Note: the PDK is modified. The flow below ran on ASAP7 with modified .lib files, in which the cells' delays, pin capacitances and power were randomly rescaled. The results are therefore not those of the original ASAP7. The other PDK files (.lef, .gds, wire RC) are unchanged.

[src/rtl/insn_decode_ctrl_pkg.sv]
// Shared RV32I decode definitions: opcodes, one-hot class indices, control encodings
// and the packed control bundle registered by the decode stage.
package insn_decode_ctrl_pkg;

    localparam logic [6:0] OP_R      = 7'b0110011;
    localparam logic [6:0] OP_LOAD   = 7'b0000011;
    localparam logic [6:0] OP_IMM    = 7'b0010011;
    localparam logic [6:0] OP_SYSTEM = 7'b1110011;
    localparam logic [6:0] OP_JALR   = 7'b1100111;
    localparam logic [6:0] OP_STORE  = 7'b0100011;
    localparam logic [6:0] OP_BRANCH = 7'b1100011;
    localparam logic [6:0] OP_AUIPC  = 7'b0010111;
    localparam logic [6:0] OP_LUI    = 7'b0110111;
    localparam logic [6:0] OP_JAL    = 7'b1101111;

    localparam int CLS_R      = 0;
    localparam int CLS_LOAD   = 1;
    localparam int CLS_IMM    = 2;
    localparam int CLS_SYSTEM = 3;
    localparam int CLS_JALR   = 4;
    localparam int CLS_STORE  = 5;
    localparam int CLS_BRANCH = 6;
    localparam int CLS_AUIPC  = 7;
    localparam int CLS_LUI    = 8;
    localparam int CLS_JAL    = 9;
    localparam int NUM_CLS    = 10;

    typedef logic [NUM_CLS-1:0] cls_vec_t;

    typedef enum logic [3:0] {
        ALU_ADD    = 4'b0000,
        ALU_SLL    = 4'b0001,
        ALU_SLT    = 4'b0010,
        ALU_SLTU   = 4'b0011,
        ALU_XOR    = 4'b0100,
        ALU_SRL    = 4'b0101,
        ALU_OR     = 4'b0110,
        ALU_AND    = 4'b0111,
        ALU_SUB    = 4'b1000,
        ALU_SRA    = 4'b1101,
        ALU_PASS_B = 4'b1111
    } alu_sel_e;

    typedef enum logic [1:0] {
        WB_MEM = 2'b00,
        WB_ALU = 2'b01,
        WB_PC4 = 2'b10
    } wb_sel_e;

    typedef enum logic [1:0] {
        SIZE_BYTE = 2'b00,
        SIZE_HALF = 2'b01,
        SIZE_WORD = 2'b10
    } access_size_e;

    typedef struct packed {
        logic [31:0] imm;
        logic [3:0]  alu_sel;
        logic [1:0]  wb_sel;
        logic        a_sel;
        logic        b_sel;
        logic        reg_we;
        logic        br_un;
        logic        mem_rw;
        logic        pc_sel;
        logic [1:0]  access_size;
        logic        load_un;
    } ctrl_t;

    function automatic cls_vec_t decode_class(input logic [6:0] op);
        cls_vec_t c;
        c = '0;
        case (op)
            OP_R:      c[CLS_R]      = 1'b1;
            OP_LOAD:   c[CLS_LOAD]   = 1'b1;
            OP_IMM:    c[CLS_IMM]    = 1'b1;
            OP_SYSTEM: c[CLS_SYSTEM] = 1'b1;
            OP_JALR:   c[CLS_JALR]   = 1'b1;
            OP_STORE:  c[CLS_STORE]  = 1'b1;
            OP_BRANCH: c[CLS_BRANCH] = 1'b1;
            OP_AUIPC:  c[CLS_AUIPC]  = 1'b1;
            OP_LUI:    c[CLS_LUI]    = 1'b1;
            OP_JAL:    c[CLS_JAL]    = 1'b1;
            default:   c = '0;
        endcase
        return c;
    endfunction

endpackage

[src/rtl/insn_decode_ctrl_imm_gen.sv]
// Combinational RV32I immediate generator driven by the one-hot class vector;
// an empty class vector (R, invalid or idle) yields zero.
module insn_imm_gen
    import insn_decode_ctrl_pkg::*;
(
    input  logic [31:0] insn,
    input  cls_vec_t    cls,
    output logic [31:0] imm
);

    always_comb begin
        imm = '0;
        if (cls[CLS_LOAD] | cls[CLS_IMM] | cls[CLS_JALR] | cls[CLS_SYSTEM]) begin
            imm = {{20{insn[31]}}, insn[31:20]};
        end else if (cls[CLS_STORE]) begin
            imm = {{20{insn[31]}}, insn[31:25], insn[11:7]};
        end else if (cls[CLS_BRANCH]) begin
            imm = {{19{insn[31]}}, insn[31], insn[7], insn[30:25], insn[11:8], 1'b0};
        end else if (cls[CLS_AUIPC] | cls[CLS_LUI]) begin
            imm = {insn[31:12], 12'b0};
        end else if (cls[CLS_JAL]) begin
            imm = {{11{insn[31]}}, insn[31], insn[19:12], insn[20], insn[30:21], 1'b0};
        end
    end

endmodule

[src/rtl/insn_decode_ctrl.sv]
// RV32I decode stage: classifies the instruction, builds datapath controls and the
// immediate, and registers everything as the decode pipeline boundary.
module insn_decode_ctrl
    import insn_decode_ctrl_pkg::*;
(
    input  logic        clk,
    input  logic        reset,
    input  logic        in_valid,
    input  logic [31:0] insn,
    input  logic        br_eq,
    input  logic        br_lt,
    output logic        out_valid,
    output logic [6:0]  opcode,
    output logic [4:0]  rd,
    output logic [2:0]  funct3,
    output logic [4:0]  rs1,
    output logic [4:0]  rs2,
    output logic [6:0]  funct7,
    output logic [4:0]  shamt,
    output logic [31:0] imm,
    output logic [3:0]  alu_sel,
    output logic [1:0]  wb_sel,
    output logic        A_sel,
    output logic        B_sel,
    output logic        reg_write_enable,
    output logic        br_un,
    output logic        mem_rw,
    output logic        pc_sel,
    output logic [1:0]  access_size,
    output logic        load_un
);

    cls_vec_t    cls;
    logic [31:0] imm_gen;
    logic [2:0]  f3;
    logic        taken;
    logic        valid_d, valid_q;
    logic [31:0] insn_d, insn_q;
    ctrl_t       ctrl_d, ctrl_q;

    // Gating the class vector makes idle cycles decode exactly like an invalid opcode.
    assign cls = in_valid ? decode_class(insn[6:0]) : '0;
    assign f3  = insn[14:12];

    insn_imm_gen u_imm_gen (
        .insn (insn),
        .cls  (cls),
        .imm  (imm_gen)
    );

    always_comb begin
        case (f3)
            3'b000:          taken = br_eq;
            3'b001:          taken = ~br_eq;
            3'b100, 3'b110:  taken = br_lt;
            3'b101, 3'b111:  taken = ~br_lt;
            default:         taken = 1'b0;
        endcase
    end

    always_comb begin
        valid_d = in_valid;
        insn_d  = insn;
        ctrl_d  = '0;

        ctrl_d.imm = imm_gen;

        ctrl_d.alu_sel = ALU_ADD;
        if (cls[CLS_R]) begin
            ctrl_d.alu_sel = {insn[30], f3};
        end else if (cls[CLS_IMM]) begin
            // Only the shift-right pair uses funct7[5]; elsewhere insn[30] is immediate data.
            ctrl_d.alu_sel = {(f3 == 3'b101) & insn[30], f3};
        end else if (cls[CLS_LUI]) begin
            ctrl_d.alu_sel = ALU_PASS_B;
        end

        ctrl_d.a_sel = cls[CLS_BRANCH] | cls[CLS_AUIPC] | cls[CLS_JAL];
        ctrl_d.b_sel = (|cls) & ~cls[CLS_R] & ~cls[CLS_SYSTEM];

        if (cls[CLS_LOAD]) begin
            ctrl_d.wb_sel = WB_MEM;
        end else if (cls[CLS_JALR] | cls[CLS_JAL]) begin
            ctrl_d.wb_sel = WB_PC4;
        end else if ((|cls) & ~cls[CLS_SYSTEM]) begin
            ctrl_d.wb_sel = WB_ALU;
        end else begin
            ctrl_d.wb_sel = WB_MEM;
        end

        ctrl_d.reg_we = cls[CLS_R] | cls[CLS_LOAD] | cls[CLS_IMM] | cls[CLS_JALR]
                      | cls[CLS_AUIPC] | cls[CLS_LUI] | cls[CLS_JAL];
        ctrl_d.mem_rw = cls[CLS_STORE];
        ctrl_d.access_size = (cls[CLS_LOAD] | cls[CLS_STORE]) ? f3[1:0] : SIZE_BYTE;
        ctrl_d.load_un = cls[CLS_LOAD] & f3[2];
        ctrl_d.br_un   = cls[CLS_BRANCH] & f3[1];
        ctrl_d.pc_sel  = cls[CLS_JAL] | cls[CLS_JALR] | (cls[CLS_BRANCH] & taken);
    end

    always_ff @(posedge clk or posedge reset) begin
        if (reset) begin
            valid_q <= 1'b0;
            insn_q  <= '0;
            ctrl_q  <= '0;
        end else begin
            valid_q <= valid_d;
            insn_q  <= insn_d;
            ctrl_q  <= ctrl_d;
        end
    end

    assign out_valid        = valid_q;
    assign opcode           = insn_q[6:0];
    assign rd               = insn_q[11:7];
    assign funct3           = insn_q[14:12];
    assign rs1              = insn_q[19:15];
    assign rs2              = insn_q[24:20];
    assign funct7           = insn_q[31:25];
    assign shamt            = insn_q[24:20];
    assign imm              = ctrl_q.imm;
    assign alu_sel          = ctrl_q.alu_sel;
    assign wb_sel           = ctrl_q.wb_sel;
    assign A_sel            = ctrl_q.a_sel;
    assign B_sel            = ctrl_q.b_sel;
    assign reg_write_enable = ctrl_q.reg_we;
    assign br_un            = ctrl_q.br_un;
    assign mem_rw           = ctrl_q.mem_rw;
    assign pc_sel           = ctrl_q.pc_sel;
    assign access_size      = ctrl_q.access_size;
    assign load_un          = ctrl_q.load_un;

endmodule

[config.mk]
export PLATFORM = asap7
export DESIGN_NAME = insn_decode_ctrl
export DESIGN_NICKNAME = d
export VERILOG_FILES = /design/src/rtl/insn_decode_ctrl_pkg.sv /design/src/rtl/insn_decode_ctrl_imm_gen.sv /design/src/rtl/insn_decode_ctrl.sv
export SDC_FILE = /design/constraint.sdc
export NUM_CORES = 1
export LEC_CHECK = 0
export BUFFER_PORTS_ARGS = -buffer_cell BUFx2_ASAP7_75t_R
export CORE_MARGIN = 1.2
export CORE_UTILIZATION = 55
export CORNER = TC
export DETAILED_ROUTE_END_ITERATION = 8
export HOLD_SLACK_MARGIN = 6.0
export PLACE_DENSITY_LB_ADDON = 0.25
export REMOVE_ABC_BUFFERS = 1
export SYNTH_ARGS = -nofsm -noshare
export SYNTH_HDL_FRONTEND = slang
export SYNTH_SLANG_ARGS = --single-unit
export TC_NLDM_LIB_FILES = /design/modified/asap7sc7p5t_AO_RVT_TT_nldm_211120.lib /design/modified/asap7sc7p5t_INVBUF_RVT_TT_nldm_220122.lib /design/modified/asap7sc7p5t_OA_RVT_TT_nldm_211120.lib /design/modified/asap7sc7p5t_SIMPLE_RVT_TT_nldm_211120.lib /design/modified/asap7sc7p5t_SEQ_RVT_TT_nldm_220123.lib
export TNS_END_PERCENT = 50
[constraint.sdc]
# times in ps, capacitances in fF
create_clock -name clk -period 300 [get_ports clk]
set_input_delay 0 -clock clk [delete_from_list [all_inputs] [get_ports clk]]
set_output_delay 0 -clock clk [all_outputs]
set_load 2 [all_outputs]
[asap7_excerpts/config.mk]
# Excerpt of asap7/config.mk
# A value set with ?= is a default, which the design's own settings replace.
export DONT_USE_CELLS          = *x1p*_ASAP7* *xp*_ASAP7*
export DONT_USE_CELLS          += SDF* ICG*
export MIN_ROUTING_LAYER       ?= M2
export MIN_CLK_ROUTING_LAYER   ?= M4
export MAX_ROUTING_LAYER       ?= M7
[asap7_excerpts/tech.lef]
# Excerpt of asap7/lef/asap7_tech_1x_201209.lef
LAYER M1
  TYPE ROUTING ;
  DIRECTION VERTICAL ;
  PITCH 0.036 ;
  WIDTH 0.018 ;
END M1
LAYER M2
  TYPE ROUTING ;
  DIRECTION HORIZONTAL ;
  WIDTH 0.018 ;
  PITCH 0.045 0.036 ;
END M2
LAYER M3
  TYPE ROUTING ;
  DIRECTION VERTICAL ;
  PITCH 0.036 ;
  WIDTH 0.018 ;
END M3
LAYER M4
  TYPE ROUTING ;
  DIRECTION HORIZONTAL ;
  PITCH 0.048 ;
  WIDTH 0.024 ;
END M4
LAYER M5
  TYPE ROUTING ;
  DIRECTION VERTICAL ;
  PITCH 0.048 ;
  WIDTH 0.024 ;
END M5
LAYER M6
  TYPE ROUTING ;
  DIRECTION HORIZONTAL ;
  PITCH 0.064 ;
  WIDTH 0.032 ;
END M6
LAYER M7
  TYPE ROUTING ;
  DIRECTION VERTICAL ;
  PITCH 0.064 ;
  WIDTH 0.032 ;
  TYPE ROUTING ;
  DIRECTION VERTICAL ;
END M7
# Excerpt of asap7/lef/asap7sc7p5t_28_R_1x_220121a.lef
SITE asap7sc7p5t
  CLASS CORE ;
  SIZE 0.054 BY 0.270 ;
END asap7sc7p5t
[asap7_excerpts/setRC.tcl]
# Excerpt of asap7/setRC.tcl
# kohm/um and fF/um, for estimates until the routed wires are extracted.
set_layer_rc -layer M2 -resistance 4.62311E-02 -capacitance 1.84542E-01
set_layer_rc -layer M3 -resistance 3.63251E-02 -capacitance 1.53955E-01
set_layer_rc -layer M4 -resistance 2.03083E-02 -capacitance 1.89434E-01
set_layer_rc -layer M5 -resistance 1.93005E-02 -capacitance 1.71593E-01
set_layer_rc -layer M6 -resistance 1.18619E-02 -capacitance 1.76146E-01
set_layer_rc -layer M7 -resistance 1.25311E-02 -capacitance 1.47030E-01
set_wire_rc -signal -resistance 3.23151E-02 -capacitance 1.73323E-01
set_wire_rc -clock -resistance 5.13971E-02 -capacitance 1.44549E-01
[asap7_excerpts/modified/cells.lib]
/* Modified .lib (not the original ASAP7 values) */
/* Excerpt of the modified library that the flow read. It holds, for a selection of cell families,
   the type with the most total area after synthesis of the first run. It also covers part of the
   worst setup path after synthesis of the first run. Some of that path's arcs have their delay
   table, with only the index points near the path's slews and loads. Of an arc's conditions, only
   those that set its delay on the path are kept. Further tables are examples, with their first few
   index points only. Units and nominal conditions, the same in each file, are given once.
   Everything else is left out. */
/* /design/modified/asap7sc7p5t_AO_RVT_TT_nldm_211120.lib (modified) */
library (asap7sc7p5t_AO_RVT_TT_nldm_211120) {
  delay_model : table_lookup;
  capacitive_load_unit (1,ff);
  leakage_power_unit : "1pW";
  time_unit : "1ps";
  voltage_unit : "1V";
  nom_voltage : 0.7;
  lu_table_template (delay_template_7x7_x1) {
    variable_1 : input_net_transition;
    variable_2 : total_output_net_capacitance;
  }
  power_lut_template (power_template_7x7_x1) {
    variable_1 : input_transition_time;
    variable_2 : total_output_net_capacitance;
  }
  cell (AO21x2_ASAP7_75t_R) {
    area : 0.10206;
    pin (Y) {
      direction : output;
      function : "(A1 * A2) + (B)";
      timing () {
        related_pin : "B";
        timing_sense : positive_unate;
        timing_type : combinational;
        when : "(!A1 * A2)";
        cell_rise (delay_template_7x7_x1) {
          index_1 ("10, 20");
          index_2 ("1.44, 2.88");
          values ( \
            "12.3877, 14.7267", \
            "14.6918, 17.0121" \
          );
        }
      }
    }
    pin (A1) {
      direction : input;
      capacitance : 0.63979;
    }
    pin (A2) {
      direction : input;
      capacitance : 0.65757;
    }
    pin (B) {
      direction : input;
      capacitance : 0.658313;
    }
  }
  cell (AO221x2_ASAP7_75t_R) {
    area : 0.16038;
    leakage_power () {
      value : 169.859;
    }
    pin (Y) {
      direction : output;
      function : "(A1 * A2) + (B1 * B2) + (C)";
      internal_power () {
        related_pin : "C";
        when : "(!A1 * !A2 * !B1 * !B2)";
        rise_power (power_template_7x7_x1) {
          index_1 ("5, 10, 20");
          index_2 ("1.44, 2.88, 5.76");
          values ( \
            "0.0959714, 0.100273, 0.104862", \
            "0.0948178, 0.0988929, 0.10361", \
            "0.0915513, 0.0947314, 0.0988569" \
          );
        }
      }
    }
    pin (A1) {
      direction : input;
      capacitance : 0.542052;
    }
    pin (A2) {
      direction : input;
      capacitance : 0.502704;
    }
    pin (B1) {
      direction : input;
      capacitance : 0.595193;
    }
    pin (B2) {
      direction : input;
      capacitance : 0.557423;
    }
    pin (C) {
      direction : input;
      capacitance : 0.553475;
    }
  }
}
/* /design/modified/asap7sc7p5t_INVBUF_RVT_TT_nldm_220122.lib (modified) */
library (asap7sc7p5t_INVBUF_RVT_TT_nldm_211120) {
  lu_table_template (delay_template_7x7_x1) {
    variable_1 : input_net_transition;
    variable_2 : total_output_net_capacitance;
  }
  power_lut_template (power_template_7x7_x1) {
    variable_1 : input_transition_time;
    variable_2 : total_output_net_capacitance;
  }
  cell (BUFx2_ASAP7_75t_R) {
    area : 0.0729;
    leakage_power () {
      value : 109.141;
    }
    pin (Y) {
      direction : output;
      function : "A";
    }
    pin (A) {
      direction : input;
      capacitance : 0.560993;
    }
  }
  cell (BUFx6f_ASAP7_75t_R) {
    area : 0.1458;
    pin (Y) {
      direction : output;
      function : "A";
      timing () {
        related_pin : "A";
        timing_sense : positive_unate;
        timing_type : combinational;
        cell_rise (delay_template_7x7_x1) {
          index_1 ("5, 10, 20");
          index_2 ("5.76, 11.52, 23.04");
          values ( \
            "13.8594, 17.3039, 23.7413", \
            "15.2575, 18.7069, 25.1437", \
            "17.9271, 21.3622, 27.7932" \
          );
        }
      }
    }
    pin (A) {
      direction : input;
      capacitance : 1.26301;
    }
  }
  cell (INVx1_ASAP7_75t_R) {
    area : 0.04374;
    leakage_power () {
      value : 48.6009;
    }
    pin (Y) {
      direction : output;
      function : "!A";
      timing () {
        related_pin : "A";
        timing_sense : negative_unate;
        timing_type : combinational;
        cell_rise (delay_template_7x7_x1) {
          index_1 ("5, 10");
          index_2 ("0.72, 1.44, 2.88");
          values ( \
            "6.35458, 9.05395, 14.3295", \
            "8.00341, 10.6866, 15.9279" \
          );
        }
      }
      internal_power () {
        related_pin : "A";
        rise_power (power_template_7x7_x1) {
          index_1 ("5, 10");
          index_2 ("0.72, 1.44");
          values ( \
            "0.110634, 0.113529", \
            "0.105776, 0.108507" \
          );
        }
      }
    }
    pin (A) {
      direction : input;
      capacitance : 0.812106;
    }
  }
}
/* /design/modified/asap7sc7p5t_OA_RVT_TT_nldm_211120.lib (modified) */
library (asap7sc7p5t_OA_RVT_TT_nldm_211120) {
  lu_table_template (delay_template_7x7_x1) {
    variable_1 : input_net_transition;
    variable_2 : total_output_net_capacitance;
  }
  cell (OA21x2_ASAP7_75t_R) {
    area : 0.10206;
    leakage_power () {
      value : 160.04;
    }
    pin (Y) {
      direction : output;
      function : "(A1 * B) + (A2 * B)";
      timing () {
        related_pin : "A1";
        timing_sense : positive_unate;
        timing_type : combinational;
        cell_rise (delay_template_7x7_x1) {
          index_1 ("5, 10, 20, 40");
          index_2 ("1.44, 2.88");
          values ( \
            "23.7694, 27.9254", \
            "25.4833, 29.6364", \
            "29.2137, 33.3037", \
            "35.5054, 39.6839" \
          );
        }
      }
    }
    pin (A1) {
      direction : input;
      capacitance : 0.748823;
    }
    pin (A2) {
      direction : input;
      capacitance : 0.789603;
    }
    pin (B) {
      direction : input;
      capacitance : 0.773083;
    }
  }
}
/* /design/modified/asap7sc7p5t_SIMPLE_RVT_TT_nldm_211120.lib (modified) */
library (asap7sc7p5t_SIMPLE_RVT_TT_nldm_211120) {
  lu_table_template (delay_template_7x7_x1) {
    variable_1 : input_net_transition;
    variable_2 : total_output_net_capacitance;
  }
  cell (AND3x1_ASAP7_75t_R) {
    area : 0.08748;
    leakage_power () {
      value : 66.5016;
    }
    pin (Y) {
      direction : output;
      function : "(A * B * C)";
    }
    pin (A) {
      direction : input;
      capacitance : 0.572062;
    }
    pin (B) {
      direction : input;
      capacitance : 0.536425;
    }
    pin (C) {
      direction : input;
      capacitance : 0.535721;
    }
  }
  cell (AND5x1_ASAP7_75t_R) {
    area : 0.11664;
    pin (Y) {
      direction : output;
      function : "(A * B * C * D * E)";
      timing () {
        related_pin : "E";
        timing_sense : positive_unate;
        timing_type : combinational;
        cell_rise (delay_template_7x7_x1) {
          index_1 ("5, 10, 20");
          index_2 ("5.76, 11.52");
          values ( \
            "45.4789, 63.1414", \
            "46.2127, 63.8697", \
            "47.4063, 65.0575" \
          );
        }
      }
    }
    pin (A) {
      direction : input;
      capacitance : 0.49999;
    }
    pin (B) {
      direction : input;
      capacitance : 0.453632;
    }
    pin (C) {
      direction : input;
      capacitance : 0.452732;
    }
    pin (D) {
      direction : input;
      capacitance : 0.454128;
    }
    pin (E) {
      direction : input;
      capacitance : 0.489873;
    }
  }
  cell (NAND2x1_ASAP7_75t_R) {
    area : 0.08748;
    leakage_power () {
      value : 83.0243;
    }
    pin (Y) {
      direction : output;
      function : "(!A) + (!B)";
      timing () {
        related_pin : "A";
        timing_sense : negative_unate;
        timing_type : combinational;
        cell_rise (delay_template_7x7_x1) {
          index_1 ("5, 10");
          index_2 ("0.72, 1.44, 2.88");
          values ( \
            "7.47151, 9.60574, 13.7684", \
            "8.7066, 10.9109, 15.0597" \
          );
        }
      }
    }
    pin (A) {
      direction : input;
      capacitance : 1.00999;
    }
    pin (B) {
      direction : input;
      capacitance : 1.01014;
    }
  }
  cell (NOR2x1_ASAP7_75t_R) {
    area : 0.08748;
    leakage_power () {
      value : 70.574;
    }
    pin (Y) {
      direction : output;
      function : "(!A * !B)";
      timing () {
        related_pin : "A";
        timing_sense : negative_unate;
        timing_type : combinational;
        cell_rise (delay_template_7x7_x1) {
          index_1 ("5, 10");
          index_2 ("0.72, 1.44, 2.88");
          values ( \
            "7.31197, 9.52236, 13.8769", \
            "8.49657, 10.7244, 15.1015" \
          );
        }
      }
    }
    pin (A) {
      direction : input;
      capacitance : 1.08147;
    }
    pin (B) {
      direction : input;
      capacitance : 1.09855;
    }
  }
  cell (OR2x2_ASAP7_75t_R) {
    area : 0.08748;
    leakage_power () {
      value : 144.179;
    }
    pin (Y) {
      direction : output;
      function : "(A) + (B)";
      timing () {
        related_pin : "A";
        timing_sense : positive_unate;
        timing_type : combinational;
        cell_rise (delay_template_7x7_x1) {
          index_1 ("5, 10, 20");
          index_2 ("1.44, 2.88, 5.76");
          values ( \
            "17.008, 20.1093, 25.6571", \
            "18.6297, 21.7456, 27.296", \
            "21.7252, 24.8009, 30.349" \
          );
        }
      }
    }
    pin (A) {
      direction : input;
      capacitance : 0.521919;
    }
    pin (B) {
      direction : input;
      capacitance : 0.536387;
    }
  }
  cell (TIEHIx1_ASAP7_75t_R) {
    area : 0.04374;
    leakage_power () {
      value : 0.771613;
    }
    pin (H) {
      direction : output;
      function : "1";
    }
  }
  cell (XNOR2x1_ASAP7_75t_R) {
    area : 0.17496;
    pin (Y) {
      direction : output;
      function : "(A * B) + (!A * !B)";
      timing () {
        related_pin : "B";
        timing_sense : positive_unate;
        timing_type : combinational;
        when : "A";
        cell_rise (delay_template_7x7_x1) {
          index_1 ("5, 10, 20, 40");
          index_2 ("0.72, 1.44");
          values ( \
            "16.2673, 18.0142", \
            "17.2292, 18.9748", \
            "19.1762, 20.8803", \
            "22.3117, 24.0906" \
          );
        }
      }
    }
    pin (A) {
      direction : input;
      capacitance : 2.09699;
    }
    pin (B) {
      direction : input;
      capacitance : 2.09256;
    }
  }
  cell (XOR2x2_ASAP7_75t_R) {
    area : 0.16038;
    leakage_power () {
      value : 196.222;
    }
    pin (Y) {
      direction : output;
      function : "(A * !B) + (!A * B)";
    }
    pin (A) {
      direction : input;
      capacitance : 1.27076;
    }
    pin (B) {
      direction : input;
      capacitance : 1.3414;
    }
  }
}
/* /design/modified/asap7sc7p5t_SEQ_RVT_TT_nldm_220123.lib (modified) */
library (asap7sc7p5t_SEQ_RVT_TT_nldm_220123) {
  lu_table_template (delay_template_7x7) {
    variable_1 : input_net_transition;
    variable_2 : total_output_net_capacitance;
  }
  power_lut_template (passive_power_template_7x1) {
    variable_1 : input_transition_time;
  }
  cell (DFFASRHQNx1_ASAP7_75t_R) {
    area : 0.37908;
    leakage_power () {
      value : 302.983;
    }
    pin (QN) {
      direction : output;
      function : "IQN";
      timing () {
        related_pin : "CLK";
        timing_sense : non_unate;
        timing_type : rising_edge;
        cell_rise (delay_template_7x7) {
          index_1 ("5, 10");
          index_2 ("0.72, 1.44");
          values ( \
            "41.0288, 45.1781", \
            "42.4086, 46.5565" \
          );
        }
      }
    }
    pin (CLK) {
      direction : input;
      capacitance : 0.50456;
      internal_power () {
        when : "(!D * !RESETN * !SETN * !QN)";
        rise_power (passive_power_template_7x1) {
          index_1 ("5, 10");
          values ( \
            "0.19759, 0.19544" \
          );
        }
      }
    }
    pin (D) {
      direction : input;
      capacitance : 0.61223;
    }
    pin (RESETN) {
      direction : input;
      capacitance : 0.806371;
    }
    pin (SETN) {
      direction : input;
      capacitance : 1.1766;
    }
    ff (IQN,IQNN) {
      clear : "!SETN";
      clocked_on : "CLK";
      next_state : "!D";
      preset : "!RESETN";
    }
  }
}
The following results are with the modified .lib, not the original.
Cells and area after synthesis of the first run, for the excerpt's cell types
- cells by type (cell ; count ; area of all instances (um^2)):
    DFFASRHQNx1 ; 80 ; 30.326
    INVx1 ; 85 ; 3.718
    AO221x2 ; 10 ; 1.604
    AND3x1 ; 14 ; 1.225
    BUFx2 ; 10 ; 0.729
    AND5x1 ; 4 ; 0.467
    BUFx6f ; 3 ; 0.437
    OA21x2 ; 4 ; 0.408
    XOR2x2 ; 2 ; 0.321
    NOR2x1 ; 3 ; 0.262
    XNOR2x1 ; 1 ; 0.175
    AO21x2 ; 1 ; 0.102
    NAND2x1 ; 1 ; 0.087
    OR2x2 ; 1 ; 0.087
    TIEHIx1 ; 1 ; 0.044
    types not in the excerpt (14) ; 58 ; 6.269
    all cells ; 278 ; 46.262

Cell delays on the worst setup path before layout of the first run
Ideal clock, no wire load.
- path kind: input to register
- input arrival: 0.0 ps
- arcs (cell ; pins ; transitions ; input slew (ps) ; fanout ; output load (fF) ; cell delay (ps)):
    BUFx6f ; A to Y ; rise to rise ; 0.0 ; 7 ; 8.14 ; 13.9
    XNOR2x1 ; B to Y ; rise to rise ; 13.1 ; 2 ; 1.00 ; 18.5
    AND5x1 ; E to Y ; rise to rise ; 14.2 ; 1 ; 0.65 ; 31.1
    AO21x2 ; B to Y ; rise to rise ; 12.1 ; 2 ; 1.92 ; 13.7
    BUFx6f ; A to Y ; rise to rise ; 10.0 ; 10 ; 6.09 ; 15.5
    OA21x2 ; A1 to Y ; rise to rise ; 10.7 ; 1 ; 0.61 ; 23.4
- arrival time: 115.9 ps
- required time: 284.6 ps
- setup slack: 168.7 ps

The following results are with the modified .lib, not the original.
==> impl_metrics.csv, run 1 <==
group,metric,value,unit
run_status,status,"completed",
critical_path,path_class,"in -> reg",
placed_design,dpl.hpwl,745,um
timing,setup_ws,116.9,ps
timing,setup_viol,0,
clock_tree,holdBufCountCts,112,
global_route,grt_start_max_net_pins,47,
clock_tree,cts_setup_buffers,0,
timing,worst_pin_slew,156.9,ps
placed_design,dpl_cell_area,59.28,um2
floorplanning,coreArea,81.31,um2
floorplanning,fp.dieW,11.57,um
critical_path,endpoint_kind,"flop",
critical_path,crit_arrival,221,ps
detailed_routing,drt-total-wl,1457,um
logic_synthesis,synthTopCellsByArea,"DFFASRHQNx1, INVx1, AO221x2",
placed_design,place_inst,530,
logic_synthesis,synth_cells,278,
clock_tree,numCtsBuffers,9,
flow_run,cap_viol_max_count,0,
global_route,overflow,0,
logic_synthesis,synth_top_area_share,0.6555,
timing,slew_viol_final,0,
detailed_routing,avgRoutedWirePerCell,2.021,um
detailed_routing,first_iter_violations,107,
floorplanning,start_util,0.5689,
timing,hold_violations,0,
timing,period_share,0.6102,
logic_synthesis,ys_seq_area_frac,0.6555,
logic_synthesis,synth-main-ff-cell,"DFFASRHQNx1",
clock_tree,cts_max_level,3,
detailed_routing,postRouteAntennaNets,0,
clock_tree,cts_root_buffer,"BUFx2",
floorplanning,row_count,33,
logic_synthesis,synth_top_cells_by_count,"INVx1, DFFASRHQNx1, AND3x1, AND2x2",
floorplanning,die_h,11.57,um
critical_path,worst-path-max-fanout,7,
logic_synthesis,synth_area_leader_cell,"DFFASRHQNx1",
clock_tree,cts_resized,0,
critical_path,crit_path_frequent_cell,"BUFx2",
layout,final_area,73.25,um2
layout,fin_nets,687,
layout,postLayoutCoreUtil,0.9008,
timing,period_needed,183.1,ps
timing,slew_headroom,0.5098,
hold_path,hp-class,"in -> async",
critical_path,cp-startpoint,"insn[2]",
clock_tree,cts_sinks,80,
timing,rsz0062_at_grt,"false",
timing,tns,0,ps
logic_synthesis,synth.most_common_cell,"INVx1",
clock_tree,cts.path.max_buffers,2,
detailed_routing,via_per_inst,6.074,
layout,synthToLayoutAreaGrowth,58.34,%
placed_design,gp_congestion,0.5467,
power_and_ir_drop,p_leak,45.97,nW
layout,drive_above_1_share,0.5374,
critical_path,slowest_stage,"AO32x1",
detailed_routing,dr.pass1.iters,4,
floorplanning,ios,122,
placed_design,portBuffers,121,
global_route,grt_pass1_wl,1910,um
critical_path,path_cells,"BUFx2 -> BUFx2 -> BUFx2 -> BUFx2 -> BUFx2 -> BUFx2 -> AND3x1 -> AO32x1 -> AO32x1 -> AND3x1 -> BUFx2",
timing,fmaxAchievable,5.463,GHz
detailed_routing,drc_errors,0,
global_route,grt_use_total,0.1120,
layout,layout.cells.non_filler,721,
clock_tree,clk_pin_slew_worst_paths,36,ps
power_and_ir_drop,finalPower,0.4138,mW
logic_synthesis,yosysUniqueCellTypes,29,
logic_synthesis,synthesis.area,46.26,um2
layout,fillers,284,
logic_synthesis,avgSynthCellArea,0.1664,um2
critical_path,endpoint,"imm[5]",
detailed_routing,routed-via-count,4379,
power_and_ir_drop,power_density,5648,mW/mm2
logic_synthesis,async_flop_share,1.000,
global_route,grt_pass1_vias,3839,
timing,whs,2.790,ps
clock_tree,tritoncts,"done",
power_and_ir_drop,ir_worst_vdd,2022,uV
critical_path,start_kind,"input pin",
layout,diodes,0,
logic_synthesis,synth_seq_cells,80,
critical_path,required,338,ps
logic_synthesis,ys_warn_count,1,
floorplanning,dieArea,133.9,um2
placed_design,dp_slack,125.2,ps
critical_path,critPathMaxStageDelay,33,ps
[cell usage in the layout, fill, tap and decap left out, types with 2 or more instances in the layout]
cell,count
AND3x1,14
DFFASRHQNx1,80
TIEHIx1,80
INVx3,3
OA211x2,3
INVx1,84
OA21x2,4
AND2x4,2
AO22x1,9
INVx2,4
AND5x1,4
AO32x1,9
AO221x2,10
AND2x2,11
XOR2x2,2
AO221x1,2
AO21x1,9
AND4x1,6
BUFx2,306
NOR2x1,3
[per-layer routing]
metal  up-vias  track usage  wire length [um]
M7           -            0                 0
M6           0            0                 0
M5           0      0.04640                80
M4          90      0.03669               201
M3         508       0.2486               804
M2        2239       0.2154               370
M1        1542            -                 -
[area by class of cell]
cell class,count,area (um2),share of cell area
Clock buffer,11,0.8456,0.01154
Clock inverter,5,0.3645,0.004976
Inverter,87,3.864,0.05275
Multi-Input combinational cell,95,10.70,0.1461
Sequential cell,80,30.33,0.4140
Tap cell,66,1.925,0.02627
Tie cell,80,3.499,0.04777
Timing Repair Buffer,297,21.72,0.2966
[logic make-up (layout without fill, tap and decap cells)]
family,count (synthesis),in the layout,synth area share
AOI/OAI and AO/OA,48,48,0.1298
and+or+nand+nor,44,44,0.09077
xor gates and xnor gates,3,3,0.01072
buffers and inverters,102,400,0.1122
other,1,80,0.0009455
DFF,80,80,0.6555
[worst min path at each step]
stage                       to  slack, ps  cells after the start  startpoint
floorplan            insn_q[0]         -8                      0     insn[0]
global placement     insn_q[9]          6                      1     insn[9]
detailed placement   insn_q[9]          6                      1     insn[9]
CTS                 insn_q[26]        -30                      3    insn[26]
global route        insn_q[31]          6                      4       reset
finish              insn_q[31]          3                      4       reset
[flip-flops by register name (all words and copies together) (netlist names)]
| name | cells |
|---|---|
| B_sel | 1 |
| A_sel | 1 |
| access_size | 2 |
| alu_sel | 4 |
| pc_sel | 1 |
| br_un | 1 |
| insn_q | 32 |
| wb_sel | 2 |
| load_un | 1 |
| mem_rw | 1 |
| imm | 32 |
| reg_write_enable | 1 |
| out_valid | 1 |
[critical path: cells and delay by family]
kind	cells	cell delay, ps
AND/OR/NAND/NOR	2	55
buffers and inverters	7	103
AO/OA/AOI/OAI	2	60
[power breakdown]
group | internal, mW | switching [mW]
clock network | 0.0335 | 0.125
logic | 0.0366 | 0.0583
registers | 0.157 | 0.00376
total | 0.227 | 0.187
Power figures use the tool's default switching activity.
==> inputs of run 2 (changes only) <==
--- a/config.mk
+++ b/config.mk
@@ -7,7 +7,7 @@
 export LEC_CHECK = 0
 export BUFFER_PORTS_ARGS = -buffer_cell BUFx2_ASAP7_75t_R
 export CORE_MARGIN = 1.2
-export CORE_UTILIZATION = 55
+export CORE_UTILIZATION = 51
 export CORNER = TC
 export DETAILED_ROUTE_END_ITERATION = 8
 export HOLD_SLACK_MARGIN = 6.0
==> constraint.sdc (replaced) <==
# times in ps, capacitances in fF
create_clock -name clk -period 180 [get_ports clk]
set_input_delay 0 -clock clk [delete_from_list [all_inputs] [get_ports clk]]
set_output_delay 0 -clock clk [all_outputs]
set_load 2 [all_outputs]
The following results are with the modified .lib, not the original.
==> run 2 against run 1 <==
Against the previous run:
- clock power grew 110%
- setup slack worse by 120 ps
- flip-flop and latch count did not move
- die area rose by 6.2%
- core utilization shrank 3.9 points
- sequential share of layout area is 0.86 points lower
- routed wire length decreased by 9.0%
- via count down 3.3%
- critical endpoint is now imm[18]
- largest power group is now the clock network
==> impl_metrics.csv, run 2 (synthesized netlist as in run 1, its figures left out) <==
group,metric,value,unit
critical_path,path_delay_family,"buffers and inverters",
placed_design,dp_slack,11.59,ps
timing,setup_ws,1.872,ps
timing,worst_pin_slew,61.43,ps
layout,fin_nets,695,
timing,period_needed,178.1,ps
timing,period_share,0.9896,
floorplanning,coreArea,86.75,um2
detailed_routing,postRouteAntennaNets,0,
detailed_routing,drt-total-wl,1326,um
critical_path,worst-path-max-fanout,20,
layout,final_common_cell,"BUFx2",
global_route,overflow,0,
power_and_ir_drop,power_density,10060,mW/mm2
clock_tree,cts_max_level,3,
flow_run,cap_viol_max_count,0,
clock_tree,numCtsBuffers,9,
global_route,grt_pass1_wl,1845,um
layout,final_cell_mix,"BUFx2, INVx1, DFFASRHQNx1, TIEHIx1, AND3x1",
global_route,grt_start_max_net_pins,29,
clock_tree,cts_sinks,80,
detailed_routing,via_per_inst,5.795,
clock_tree,cts_setup_buffers,0,
timing,slew_viol_final,0,
critical_path,path_buf_inv,8,
clock_tree,clk_pin_slew_worst_paths,36,ps
critical_path,required,217,ps
timing,tns,0,ps
timing,rsz0062_at_grt,"false",
timing,slew_headroom,0.8080,
critical_path,critPathMaxStageDelay,34,ps
global_route,grt_pass1_vias,3764,
floorplanning,row_count,34,
detailed_routing,routed-via-count,4236,
critical_path,crit_path_frequent_cell,"BUFx2",
floorplanning,die_h,11.92,um
layout,diodes,0,
detailed_routing,avgRoutedWirePerCell,1.814,um
hold_path,hp-class,"in -> async",
clock_tree,cts_root_buffer,"BUFx2",
power_and_ir_drop,finalPower,0.7527,mW
placed_design,place_inst,537,
power_and_ir_drop,p_leak,47.86,nW
layout,layout.cells.non_filler,731,
critical_path,slowest_stage,"AO21x2",
layout,fillers,352,
floorplanning,ios,122,
floorplanning,start_util,0.5333,
critical_path,crit_arrival,216,ps
placed_design,dpl.hpwl,753.5,um
timing,fmaxAchievable,5.614,GHz
detailed_routing,dr.pass1.iters,4,
critical_path,endpoint_kind,"flop",
detailed_routing,drc_errors,0,
clock_tree,cts_resized,0,
critical_path,path_class,"in -> reg",
layout,final_area,74.80,um2
placed_design,portBuffers,121,
clock_tree,cts.path.max_buffers,2,
power_and_ir_drop,ir_worst_vdd,4119,uV
layout,drive_above_1_share,0.5430,
floorplanning,dieArea,142.2,um2
global_route,grt_use_total,0.1036,
detailed_routing,first_iter_violations,109,
floorplanning,fp.dieW,11.92,um
layout,synthToLayoutAreaGrowth,61.68,%
timing,hold_violations,0,
run_status,status,"completed",
clock_tree,tritoncts,"done",
critical_path,path_cells,"BUFx2 -> BUFx2 -> BUFx2 -> BUFx2 -> BUFx2 -> BUFx2 -> INVx2 -> OA211x2 -> AO21x2 -> AO22x1 -> BUFx2",
placed_design,dpl_cell_area,59.89,um2
critical_path,start_kind,"input pin",
timing,setup_viol,0,
placed_design,gp_congestion,0.5649,
[run 2: what timing repair did]
| action | CTS | global route |
|---|---|---|
| hold buffers | 112 | 66 |
| endpoints found under the setup margin | 0 | 0 |
| hold endpoints to repair | 160 | 65 |
[run 2: worst paths after layout]
kind / from / end / slack (ps) / cells after the start
worst max-delay path: insn[3] / imm[18] / 2 / 11
worst min-delay path: reset / insn_q[28] / 8 / 6
max in group asynchronous: reset / access_size[0] / 138 / 6
min in group clk: insn[15] / insn_q[15] / 11 / 6
[run 2: per-layer routing]
| metal | up-vias | track usage | routed length (um) |
|---|---|---|---|
| M2 | 2208 | 0.1918 | 360 |
| M6 | 0 | 0 | 0 |
| M3 | 391 | 0.2338 | 726 |
| M1 | 1557 | - | - |
| M5 | 0 | 0.03982 | 72 |
| M7 | - | 0 | 0 |
| M4 | 80 | 0.03856 | 167 |
[run 2: per-stage QoR]
step	hold WS [ps]	utilization
floorplan	-8.301	-
global placement	5.471	0.6904
detailed placement	5.443	0.6904
CTS	-35.46	0.8067
global route	8.531	0.8622
finish	8.217	0.8622
[run 2: layout make-up]
| cell class | instances | area [um2] | area share |
|---|---|---|---|
| tap | 68 | 1.983 | 0.02651 |
| multi-input combinational | 95 | 10.70 | 0.1431 |
| sequential | 80 | 30.33 | 0.4055 |
| clock buffer | 13 | 1.720 | 0.02300 |
| clock inverter | 3 | 0.2041 | 0.002729 |
| inverter | 87 | 3.864 | 0.05166 |
| tie | 80 | 3.499 | 0.04678 |
| timing repair buffer | 305 | 22.50 | 0.3008 |
[run 2: where the power goes]
group	switching [mW]	internal [mW]	total (mW)
sequential	0.00584	0.261	0.267
clock	0.199	0.128	0.327
combinational	0.0955	0.0629	0.159
total	0.300	0.453	0.753
